`src/rtl/inert_pkg.sv`:
```
// rtl/inert_pkg.sv - register map and frame FSM state for the inertial sensor SPI responder
package inert_pkg;

    // Read/write configuration registers
    localparam logic [6:0] ADDR_INT_CFG  = 7'h0D;
    localparam logic [6:0] ADDR_CFG_10   = 7'h10;
    localparam logic [6:0] ADDR_CFG_11   = 7'h11;
    localparam logic [6:0] ADDR_CFG_14   = 7'h14;

    // Read-only identity register
    localparam logic [6:0] ADDR_WHO_AM_I = 7'h0F;

    // Read-only latched sample registers (low byte at the even address)
    localparam logic [6:0] ADDR_ROLL_L   = 7'h24;
    localparam logic [6:0] ADDR_ROLL_H   = 7'h25;
    localparam logic [6:0] ADDR_YAW_L    = 7'h26;
    localparam logic [6:0] ADDR_YAW_H    = 7'h27;
    localparam logic [6:0] ADDR_AY_L     = 7'h2A;
    localparam logic [6:0] ADDR_AY_H     = 7'h2B;
    localparam logic [6:0] ADDR_AZ_L     = 7'h2C;
    localparam logic [6:0] ADDR_AZ_H     = 7'h2D;

    // INT_CFG bit that lets a new sample raise INT
    localparam int unsigned INT_EN_BIT   = 1;

    // SCLK rises in a complete frame
    localparam logic [4:0]  FRAME_RISES  = 5'd16;

    typedef enum logic [1:0] {
        IDLE = 2'd0,
        CMD  = 2'd1,
        DATA = 2'd2,
        DONE = 2'd3
    } state_t;

endpackage

```
`src/rtl/spi_resp_shft.sv`:
```
// rtl/spi_resp_shft.sv - SPI pin synchronizers, frame FSM and rx/tx shift registers
//
// Ports:
//   clk, rst_n            system clock, asynchronous active-low reset
//   SS_n, SCLK, MOSI      raw SPI pins from the master (asynchronous to clk)
//   MISO                  serial read data, forced low while SS_n is high
//   rdata                 read data for addr, loaded into tx while addr_vld
//   addr_vld              command byte complete; addr is the address being read
//   addr                  frame address (from rx[6:0] in CMD, rx[14:8] afterwards)
//   frame_done            one-clk pulse when the frame ends (DONE state)
//   frame_ok              frame had exactly 16 SCLK rises
//   frame_rd              R/W flag of the frame (1 = read)
//   wdata                 data byte of the frame
module spi_resp_shft
    import inert_pkg::*;
(
    input  logic       clk,
    input  logic       rst_n,
    input  logic       SS_n,
    input  logic       SCLK,
    input  logic       MOSI,
    input  logic [7:0] rdata,
    output logic       MISO,
    output logic       addr_vld,
    output logic [6:0] addr,
    output logic       frame_done,
    output logic       frame_ok,
    output logic       frame_rd,
    output logic [7:0] wdata
);

    // Bit 0 is the first synchronizer stage; bit 2 is the edge-detect history flop.
    logic [2:0]  ss_sync_q,   ss_sync_d;
    logic [2:0]  sclk_sync_q, sclk_sync_d;
    logic [1:0]  mosi_sync_q, mosi_sync_d;
    state_t      state_q,     state_d;
    logic [15:0] rx_q,        rx_d;
    logic [7:0]  tx_q,        tx_d;
    logic [4:0]  cnt_q,       cnt_d;

    logic ss_fall, ss_rise, sclk_rise, sclk_fall;

    assign ss_fall   =  ss_sync_q[2]   & ~ss_sync_q[1];
    assign ss_rise   = ~ss_sync_q[2]   &  ss_sync_q[1];
    assign sclk_fall =  sclk_sync_q[2] & ~sclk_sync_q[1];
    assign sclk_rise = ~sclk_sync_q[2] &  sclk_sync_q[1];

    assign addr_vld   = (state_q == CMD) && (cnt_q == 5'd8);
    assign addr       = (state_q == CMD) ? rx_q[6:0] : rx_q[14:8];
    assign frame_rd   = rx_q[15];
    assign wdata      = rx_q[7:0];
    assign frame_done = (state_q == DONE);
    assign frame_ok   = (cnt_q == FRAME_RISES);
    assign MISO       = ~ss_sync_q[1] & tx_q[7];

    always_comb begin
        ss_sync_d   = {ss_sync_q[1:0], SS_n};
        sclk_sync_d = {sclk_sync_q[1:0], SCLK};
        mosi_sync_d = {mosi_sync_q[0], MOSI};
        state_d     = state_q;
        rx_d        = rx_q;
        tx_d        = tx_q;
        cnt_d       = cnt_q;

        if (ss_rise) begin
            state_d = DONE;
        end else if (ss_fall && (state_q != DATA)) begin
            state_d = CMD;
            rx_d    = '0;
            tx_d    = '0;
            cnt_d   = '0;
        end else begin
            case (state_q)
                CMD: begin
                    if (addr_vld) begin
                        state_d = DATA;
                        tx_d    = rdata;
                    end else if (sclk_rise) begin
                        rx_d  = {rx_q[14:0], mosi_sync_q[1]};
                        cnt_d = cnt_q + 5'd1;
                    end
                end
                DATA: begin
                    if (sclk_rise) begin
                        rx_d = {rx_q[14:0], mosi_sync_q[1]};
                        // Saturate so an over-long frame can never wrap back to 16.
                        if (cnt_q != 5'd31) begin
                            cnt_d = cnt_q + 5'd1;
                        end
                    end else if (sclk_fall && (cnt_q >= 5'd9)) begin
                        // No shift on fall9 so bit7 stays valid through rise9.
                        tx_d = {tx_q[6:0], 1'b0};
                    end
                end
                DONE: begin
                    state_d = IDLE;
                    // Clear tx so MISO cannot glitch high as the next frame's SS_n falls.
                    tx_d    = '0;
                    cnt_d   = '0;
                end
                default: state_d = IDLE;
            endcase
        end
    end

    always_ff @(posedge clk or negedge rst_n) begin
        if (!rst_n) begin
            ss_sync_q   <= 3'b111;
            sclk_sync_q <= 3'b111;
            mosi_sync_q <= 2'b00;
            state_q     <= IDLE;
            rx_q        <= '0;
            tx_q        <= '0;
            cnt_q       <= '0;
        end else begin
            ss_sync_q   <= ss_sync_d;
            sclk_sync_q <= sclk_sync_d;
            mosi_sync_q <= mosi_sync_d;
            state_q     <= state_d;
            rx_q        <= rx_d;
            tx_q        <= tx_d;
            cnt_q       <= cnt_d;
        end
    end

endmodule

```
`src/rtl/inert_spi_resp.sv`:
```
// rtl/inert_spi_resp.sv - inertial sensor SPI responder: register file, sample latch and INT
//
// Ports:
//   clk, rst_n                 system clock, asynchronous active-low reset
//   SS_n, SCLK, MOSI, MISO     SPI responder pins (16-bit frames, MSB first)
//   INT                        new-sample-ready interrupt, cleared by a read of INT_CLR_ADDR
//   smpl                       one-clk strobe qualifying roll_rt/yaw_rt/AY/AZ
//   roll_rt, yaw_rt, AY, AZ    16-bit sample inputs
//   ovr                        sticky flag: a sample arrived while the previous one was unread
module inert_spi_resp
    import inert_pkg::*;
#(
    parameter logic [7:0] WHO_AM_I     = 8'h6A,
    parameter logic [6:0] INT_CLR_ADDR = 7'h2D
) (
    input  logic        clk,
    input  logic        rst_n,
    input  logic        SS_n,
    input  logic        SCLK,
    input  logic        MOSI,
    output logic        MISO,
    output logic        INT,
    input  logic        smpl,
    input  logic [15:0] roll_rt,
    input  logic [15:0] yaw_rt,
    input  logic [15:0] AY,
    input  logic [15:0] AZ,
    output logic        ovr
);

    logic       addr_vld, frame_done, frame_ok, frame_rd;
    logic [6:0] addr;
    logic [7:0] wdata, reg_rdata, rdata;

    logic [7:0]  int_cfg_q, int_cfg_d;
    logic [7:0]  cfg10_q,   cfg10_d;
    logic [7:0]  cfg11_q,   cfg11_d;
    logic [7:0]  cfg14_q,   cfg14_d;
    logic [15:0] roll_q,    roll_d;
    logic [15:0] yaw_q,     yaw_d;
    logic [15:0] ay_q,      ay_d;
    logic [15:0] az_q,      az_d;
    logic        int_q,     int_d;
    logic        ovr_q,     ovr_d;

    logic wr_en, int_clr, smpl_take;

    spi_resp_shft u_shft (
        .clk        (clk),
        .rst_n      (rst_n),
        .SS_n       (SS_n),
        .SCLK       (SCLK),
        .MOSI       (MOSI),
        .rdata      (rdata),
        .MISO       (MISO),
        .addr_vld   (addr_vld),
        .addr       (addr),
        .frame_done (frame_done),
        .frame_ok   (frame_ok),
        .frame_rd   (frame_rd),
        .wdata      (wdata)
    );

    always_comb begin
        reg_rdata = 8'h00;
        case (addr)
            ADDR_INT_CFG:  reg_rdata = int_cfg_q;
            ADDR_CFG_10:   reg_rdata = cfg10_q;
            ADDR_CFG_11:   reg_rdata = cfg11_q;
            ADDR_CFG_14:   reg_rdata = cfg14_q;
            ADDR_WHO_AM_I: reg_rdata = WHO_AM_I;
            ADDR_ROLL_L:   reg_rdata = roll_q[7:0];
            ADDR_ROLL_H:   reg_rdata = roll_q[15:8];
            ADDR_YAW_L:    reg_rdata = yaw_q[7:0];
            ADDR_YAW_H:    reg_rdata = yaw_q[15:8];
            ADDR_AY_L:     reg_rdata = ay_q[7:0];
            ADDR_AY_H:     reg_rdata = ay_q[15:8];
            ADDR_AZ_L:     reg_rdata = az_q[7:0];
            ADDR_AZ_H:     reg_rdata = az_q[15:8];
            default:       reg_rdata = 8'h00;
        endcase
    end

    // The shifter only consumes read data on the addr_vld cycle.
    assign rdata = addr_vld ? reg_rdata : 8'h00;

    assign wr_en   = frame_done & frame_ok & ~frame_rd;
    assign int_clr = frame_done & frame_ok &  frame_rd & (addr == INT_CLR_ADDR);
    // A pending (or just-cleared) sample blocks new ones so a burst read is never torn.
    assign smpl_take = smpl & ~int_q & ~int_clr;

    always_comb begin
        int_cfg_d = int_cfg_q;
        cfg10_d   = cfg10_q;
        cfg11_d   = cfg11_q;
        cfg14_d   = cfg14_q;
        roll_d    = roll_q;
        yaw_d     = yaw_q;
        ay_d      = ay_q;
        az_d      = az_q;
        int_d     = int_q;
        ovr_d     = ovr_q | (smpl & ~smpl_take);

        if (wr_en) begin
            case (addr)
                ADDR_INT_CFG: int_cfg_d = wdata;
                ADDR_CFG_10:  cfg10_d   = wdata;
                ADDR_CFG_11:  cfg11_d   = wdata;
                ADDR_CFG_14:  cfg14_d   = wdata;
                default: ;
            endcase
        end

        if (smpl_take) begin
            roll_d = roll_rt;
            yaw_d  = yaw_rt;
            ay_d   = AY;
            az_d   = AZ;
        end

        if (int_clr) begin
            int_d = 1'b0;
        end else if (smpl_take) begin
            int_d = int_cfg_q[INT_EN_BIT];
        end
    end

    always_ff @(posedge clk or negedge rst_n) begin
        if (!rst_n) begin
            int_cfg_q <= '0;
            cfg10_q   <= '0;
            cfg11_q   <= '0;
            cfg14_q   <= '0;
            roll_q    <= '0;
            yaw_q     <= '0;
            ay_q      <= '0;
            az_q      <= '0;
            int_q     <= 1'b0;
            ovr_q     <= 1'b0;
        end else begin
            int_cfg_q <= int_cfg_d;
            cfg10_q   <= cfg10_d;
            cfg11_q   <= cfg11_d;
            cfg14_q   <= cfg14_d;
            roll_q    <= roll_d;
            yaw_q     <= yaw_d;
            ay_q      <= ay_d;
            az_q      <= az_d;
            int_q     <= int_d;
            ovr_q     <= ovr_d;
        end
    end

    assign INT = int_q;
    assign ovr = ovr_q;

endmodule
```
`config.mk`:
```
export PLATFORM = asap7
export DESIGN_NAME = inert_spi_resp
export DESIGN_NICKNAME = d
export VERILOG_FILES = /design/src/rtl/inert_pkg.sv /design/src/rtl/spi_resp_shft.sv /design/src/rtl/inert_spi_resp.sv
export SDC_FILE = /design/constraint.sdc
export NUM_CORES = 1
export LEC_CHECK = 0
export BUFFER_PORTS_ARGS = -buffer_cell BUFx2_ASAP7_75t_R
export CAP_MARGIN = 20
export CELL_PAD_IN_SITES_DETAIL_PLACEMENT = 1
export CELL_PAD_IN_SITES_GLOBAL_PLACEMENT = 1
export CORE_UTILIZATION = 49
export CORNER = WC
export DETAILED_ROUTE_END_ITERATION = 10
export GPL_TIMING_DRIVEN = 0
export PLACE_DENSITY_LB_ADDON = 0.1
export SKIP_CTS_REPAIR_TIMING = 1
export SLEW_MARGIN = 10
export SYNTH_ARGS = -nofsm -noshare
export SYNTH_HDL_FRONTEND = slang
export SYNTH_SLANG_ARGS = --single-unit
```
`constraint.sdc`:
```
# times in ps, capacitances in fF
create_clock -name clk -period 615 [get_ports clk]
set_input_delay 61.5 -clock clk [delete_from_list [all_inputs] [get_ports clk]]
set_output_delay 61.5 -clock clk [all_outputs]
set_load 5 [all_outputs]
```
==> flow_metrics.tcl, run 1 <==
set metrics [dict create \
    outcome "finished clean" \
    place_ws_ps -38.6 \
    port-buffer-count 72 \
    row_count 54 \
    power.leakage_nw 1520 \
    clk_latency_ps 126 \
    max_slew_margin_pct 54.1 \
    p_clk_share_pct 42.1 \
    hold_viol 0 \
    period_needed_ps 615 \
    ys_ff_latch 137 \
    path_max_fanout 10 \
    setup_tns_ps 0 \
    ios 73 \
    initial_core_util_pct 49.9 \
    grt_pass1_vias 7587 \
    worstPathArrival_ps 707 \
    nets 1207 \
    finalSetupViolCount 0 \
    powerDensity_mw_per_mm2 3310 \
    critPathLaunchType "flop" \
    cts_tree "done" \
    async_reset_ff_share_pct 100 \
    cts_sinks 137 \
    ys_seq_area_share_pct 48.5 \
    grt_overflow 0 \
    netSwitchingFraction_pct 33.6 \
    synth_area_um2 107 \
    grt_use_total_pct 11.6 \
    clk_path_buf_depth 2 \
    syn_to_final_growth_pct 30.0 \
    path_class "reg -> reg" \
    grt_max_degree 65 \
    p_total_mw 0.461 \
    startpoint "u_shft.state_q[1]" \
    ir_drop_mv 1.36 \
    tightestPinTransition_ps 147 \
    n_antenna_cell 0 \
    hold_class "in -> async" \
    r2r-start "u_shft.state_q[1]" \
    power_frac_comb_pct 20.9 \
    vias_per_cell 7.36 \
    synthCells 750 \
    drt_iter0_drc 261 \
    core_um2 215 \
    setup_slack_ps 0.253 \
    yosys_warnings 1 \
    drc_errors 0 \
    dp.final_hpwl_um 2040 \
    maxCapViolations 0 \
    die_area_um2 282 \
    grt_first_pass_wirelength_um 4110 \
    synthFlopType "DFFASRHQNx1" \
    drtAntennaViolNets 0 \
    min_period_over_period_pct 100 \
    die_h_um 16.8 \
    avgSynthCellArea_um2 0.143 \
    p_switching_mw 0.155 \
    synth_cell_types 34 \
    gp_congestion 0.617 \
    p_int_mw 0.305 \
    fin_hold_ws_ps 8.31 \
    wl_um 3230 \
    seqPwrFrac_pct 37.0 \
    drive_gt1_share_pct 40.9 \
    routedWlPerCell_um 2.57 \
    fin_skew_ps 9.92 \
    timing.fmax_ghz 1.63 \
    slew_violations 0 \
    root_buffer "BUFx4" \
    fill_cells 1685 \
    cp-end-kind "flop" \
    h-tree-depth 4 \
    fin_util_pct 64.8 \
    firstDrtPassIters 4 \
    clkTransAtPathRegs_ps 26 \
    numCtsBuffers 17 \
    vias 9260 \
    die_w_um 16.8 \
    required_ps 707 \
]
## metrics by stage
stage / instance area (um2) / cells
finish: 139 / 1258
global route: 139 / 1258
CTS: 127 / 1100
detailed placement: 122 / 1068
global placement: 122 / 1066
floorplan: 113 / 886
## routing by layer
| layer | vias up | track usage [%] | wire [um] |
|---|---|---|---|
| M1 | 3225 | - | - |
| M2 | 5170 | 28.4 | 1100 |
| M3 | 786 | 22.6 | 1650 |
| M4 | 77 | 3.32 | 386 |
| M5 | 2 | 2.92 | 93 |
| M6 | 0 | 0 | 2 |
| M7 | - | 0 | 0 |
## worst max-delay path, stage by stage, from the launching register on
cell and delay, ps:
DFFASRHQNx1 88, BUFx6f 33, INVx3 12, BUFx6f 30, OA211x2 59, OA22x2 43, BUFx3 42, AND5x2 47
OR3x2 68, BUFx6f 41, BUFx4f 43, NAND2x1 29, OA21x2 37
## Yosys cell counts, types with 3 or more instances
library cell | number | area share, %
DFFASRHQNx1 | 137 | 48
INVx1 | 121 | 4.9
OA21x2 | 100 | 9.5
NAND2x1 | 80 | 6.5
AO21x1 | 40 | 3.3
BUFx2 | 29 | 2.0
OR3x1 | 26 | 2.1
AND3x1 | 24 | 2.0
AO221x1 | 22 | 3.0
NOR2x1 | 22 | 1.8
OAI21x1 | 21 | 2.3
OR4x1 | 19 | 1.8
AND2x2 | 17 | 1.4
AND4x1 | 12 | 1.1
AO33x2 | 11 | 1.5
OA211x2 | 10 | 1.1
AO32x1 | 8 | 0.87
OR2x2 | 7 | 0.57
AO211x2 | 5 | 1.1
AOI22x1 | 5 | 0.68
BUFx3 | 5 | 0.41
BUFx4f | 5 | 0.54
OA22x2 | 5 | 0.68
AND5x1 | 3 | 0.33
BUFx6f | 3 | 0.41
OAI22x1 | 3 | 0.41
## cells in the final DEF (no fill, tap or decap), types with 16 or more instances in the layout
cell type / instances
BUFx2: 247
OR3x1: 25
AO221x1: 22
OA21x2: 100
OAI21x1: 21
DFFASRHQNx1: 137
AND2x2: 17
OR4x1: 19
AND3x1: 24
NAND2x1: 79
BUFx10: 16
INVx1: 118
AO21x1: 40
TIEHIx1: 137
NOR2x1: 22
## power by group through the flow
stage | logic (mW) | registers (mW) | clock network (mW)
6_report | 0.0965 | 0.171 | 0.194
5_1_grt | 0.101 | 0.171 | 0.200
4_1_cts | 0.0793 | 0.170 | 0.193
3_5_place_dp | 0.0788 | 0.173 | 0
3_3_place_gp | 0.0767 | 0.174 | 0
2_1_floorplan | 0.0595 | 0.172 | 0
## final cells by class
class,instances,area [um2],share of cell area (%)
flip-flops and latches,137,51.9,37.3
multi-input cells,448,46.5,33.4
repair buffers,232,17.7,12.7
tie cells,137,5.99,4.30
inverters,122,5.41,3.88
plain buffers,42,3.85,2.76
clock buffers,19,3.51,2.52
well taps,108,3.15,2.26
clock inverters,13,1.20,0.858
## kinds of logic (layout without fill, tap and decap cells)
group / count (synthesis) / after routing / share of synthesized area (%)
flops: 137 / 137 / 48.5
other cells: 1 / 137 / 0.0408
buf+inv: 164 / 428 / 8.34
compound gates: 236 / 236 / 25.3
simple gates: 212 / 212 / 17.9
## flip-flops by register name, summed over array words and instances, names as in the netlist, 5 cells and up
signal	count
ay_q	16
cfg11_q	8
cfg14_q	8
u_shft.rx_q	16
roll_q	16
yaw_q	16
az_q	16
int_cfg_q	8
u_shft.tx_q	8
u_shft.cnt_q	5
cfg10_q	8
## path summary, 6_finish.rpt
check | to | slack [ps] | depth (start not counted)
max | yaw_q[5] | 0.3 | 12
min | az_q[13] | 8 | 4
max reg2reg | yaw_q[5] | 0.3 | 12
min reg2reg | u_shft.mosi_sync_q[1] | 71 | 1
max in group asynchronous | u_shft.sclk_sync_q[2] | 491 | 4
min in group clk | u_shft.mosi_sync_q[0] | 15 | 4
Note: power is estimated with default switching activity, not from simulation.
==> inputs of run 2 (changes only) <==
--- a/config.mk
+++ b/config.mk
@@ -9,11 +9,11 @@
 export CAP_MARGIN = 20
 export CELL_PAD_IN_SITES_DETAIL_PLACEMENT = 1
 export CELL_PAD_IN_SITES_GLOBAL_PLACEMENT = 1
-export CORE_UTILIZATION = 49
+export CORE_UTILIZATION = 44
 export CORNER = WC
 export DETAILED_ROUTE_END_ITERATION = 10
 export GPL_TIMING_DRIVEN = 0
-export PLACE_DENSITY_LB_ADDON = 0.1
+export PLACE_DENSITY_LB_ADDON = 0.15
 export SKIP_CTS_REPAIR_TIMING = 1
 export SLEW_MARGIN = 10
 export SYNTH_ARGS = -nofsm -noshare
==> constraint.sdc (replaced) <==
# times in ps, capacitances in fF
create_clock -name clk -period 515 [get_ports clk]
set_input_delay 51.5 -clock clk [delete_from_list [all_inputs] [get_ports clk]]
set_output_delay 51.5 -clock clk [all_outputs]
set_load 5 [all_outputs]
==> flow_metrics.tcl, run 2 (same netlist as run 1, synthesis figures left out) <==
set metrics [dict create \
    p_clk_share_pct 42.9 \
    vias_per_cell 7.06 \
    period_needed_ps 599 \
    p_total_mw 0.578 \
    wl_m3_um 1650 \
    final_common_cell "BUFx2" \
    critPathLaunchType "flop" \
    clk_latency_ps 126 \
    multi_input_area_um2 47.4 \
    port-buffer-count 72 \
    r2r_end "az_q[0]" \
    maxCapViolations 0 \
    power.leakage_nw 1750 \
    cts_sinks 137 \
    netSwitchingFraction_pct 32.0 \
    place_inst 1074 \
    highest_layer "M6" \
    slew_violations 0 \
    setup_slack_ps -83.8 \
    die_area_um2 310 \
    path_cells "INVx2 -> BUFx6f -> AO211x2 -> NAND2x1 -> AND5x2 -> OR3x2 -> BUFx6f -> BUFx12f -> BUFx12f -> NAND2x2 -> OA21x2" \
    cts_tree "done" \
    wl_m4_um 321 \
    grt_use_total_pct 10.6 \
    worstPathArrival_ps 691 \
    drt_iter0_drc 262 \
    cp-end-kind "flop" \
    drive_gt1_share_pct 44.1 \
    wl_m2_um 1150 \
    violations "negative setup slack" \
    rsz0062_at_grt "yes" \
    hold_viol 0 \
    required_ps 607 \
    drtAntennaViolNets 0 \
    row_count 57 \
    timing.fmax_ghz 1.67 \
    min_period_over_period_pct 116 \
    wl_um 3200 \
    clkTransAtPathRegs_ps 24 \
    min_path_cells 5 \
    hold_class "in -> reg" \
    path_class "reg -> reg" \
    ios 73 \
    h-tree-depth 4 \
    fill_cells 1815 \
    initial_core_util_pct 44.8 \
    grt_max_degree 63 \
    dp.final_hpwl_um 2020 \
    die_h_um 17.6 \
    firstDrtPassIters 5 \
    nets 1250 \
    r2r-start "u_shft.state_q[0]" \
    n_antenna_cell 0 \
    fin_cells 1306 \
    regArea_um2 51.9 \
    tightestPinTransition_ps 139 \
    grt_pass1_vias 7350 \
    grt_overflow 0 \
    fin_skew_ps 8.67 \
    numCtsBuffers 17 \
    hp-start "smpl" \
    drc_errors 0 \
    routedWlPerCell_um 2.45 \
    powerDensity_mw_per_mm2 3900 \
    clk_path_buf_depth 2 \
    max_slew_margin_pct 56.6 \
    path_max_fanout 7 \
    gp_congestion 0.600 \
    final_cell_mix "BUFx2, DFFASRHQNx1, TIEHIx1" \
    startpoint "u_shft.state_q[0]" \
    root_buffer "BUFx4" \
    grt_first_pass_wirelength_um 4060 \
    cpMaxStageDelayCell "DFFASRHQNx1" \
    ir_drop_mv 1.70 \
    syn_to_final_growth_pct 38.4 \
    core_um2 239 \
    vias 9220 \
    p_switching_mw 0.185 \
    seqPwrFrac_pct 35.2 \
    rrSetupSlack_ps -84 \
    power_frac_comb_pct 21.9 \
    max_stage_delay_ps 125 \
    reg2regPathDepth 11 \
    outcome "finished with violations" \
    holdPathEnd "INT" \
    die_w_um 17.6 \
    p_int_mw 0.391 \
    finalSetupViolCount 118 \
]
==> run 2: worst max-delay path by stage <==
stage / end / cells past startpoint
global placement: u_shft.sclk_sync_q[0] / 1
floorplan: az_q[11] / 12
detailed placement: u_shft.tx_q[6] / 9
CTS: az_q[14] / 8
finish: az_q[0] / 11
global route: az_q[3] / 11
==> run 2: routing by layer <==
| layer | up-vias | global-route usage [%] |
|---|---|---|
| M6 | 0 | 0 |
| M5 | 4 | 2.78 |
| M1 | 3313 | - |
| M2 | 5183 | 26.6 |
| M3 | 654 | 20.2 |
| M7 | - | 0 |
| M4 | 66 | 2.90 |
==> run 2: worst max-delay path: cells and delay by family, from the launching register on <==
family | cells | cell delay [ps]
buffers and inverters | 5 | 185
AOI/OAI and AO/OA | 2 | 84
and+or+nand+nor | 4 | 166
DFF | 1 | 125
==> run 2: layout make-up <==
cell class | instances | share of cell area (%)
Clock buffer | 21 | 2.78
Buffer | 37 | 4.00
Inverter | 122 | 3.68
Timing Repair Buffer | 279 | 15.2
Tie cell | 137 | 4.04
Tap cell | 114 | 2.24
Clock inverter | 10 | 1.08
Multi-Input combinational cell | 449 | 32.0
Sequential cell | 137 | 35.0
==> run 2: power groups by stage <==
stage	clock network, mW	logic (mW)	registers [mW]
3_3_place_gp	0	0.0932	0.208
6_report	0.248	0.127	0.203
3_5_place_dp	0	0.0957	0.207
2_1_floorplan	0	0.0723	0.205
5_1_grt	0.258	0.132	0.204
4_1_cts	0.249	0.0960	0.203
==> run 2: metrics by stage <==
stage,instance area [um2],worst slack (ps),TNS (ps),utilization [%],hold WS [ps]
after CTS,130,-85.5,-7080,54.3,-78.3
after detailed placement,124,-80.1,-6303,51.9,58.4
after global routing,148,-94.3,-7396,62.0,3.72
after floorplan,115,-22.2,-1367,-,8.66
after global placement,123,-114,-6961,51.5,58.2
final,148,-83.8,-6528,62.0,10.4
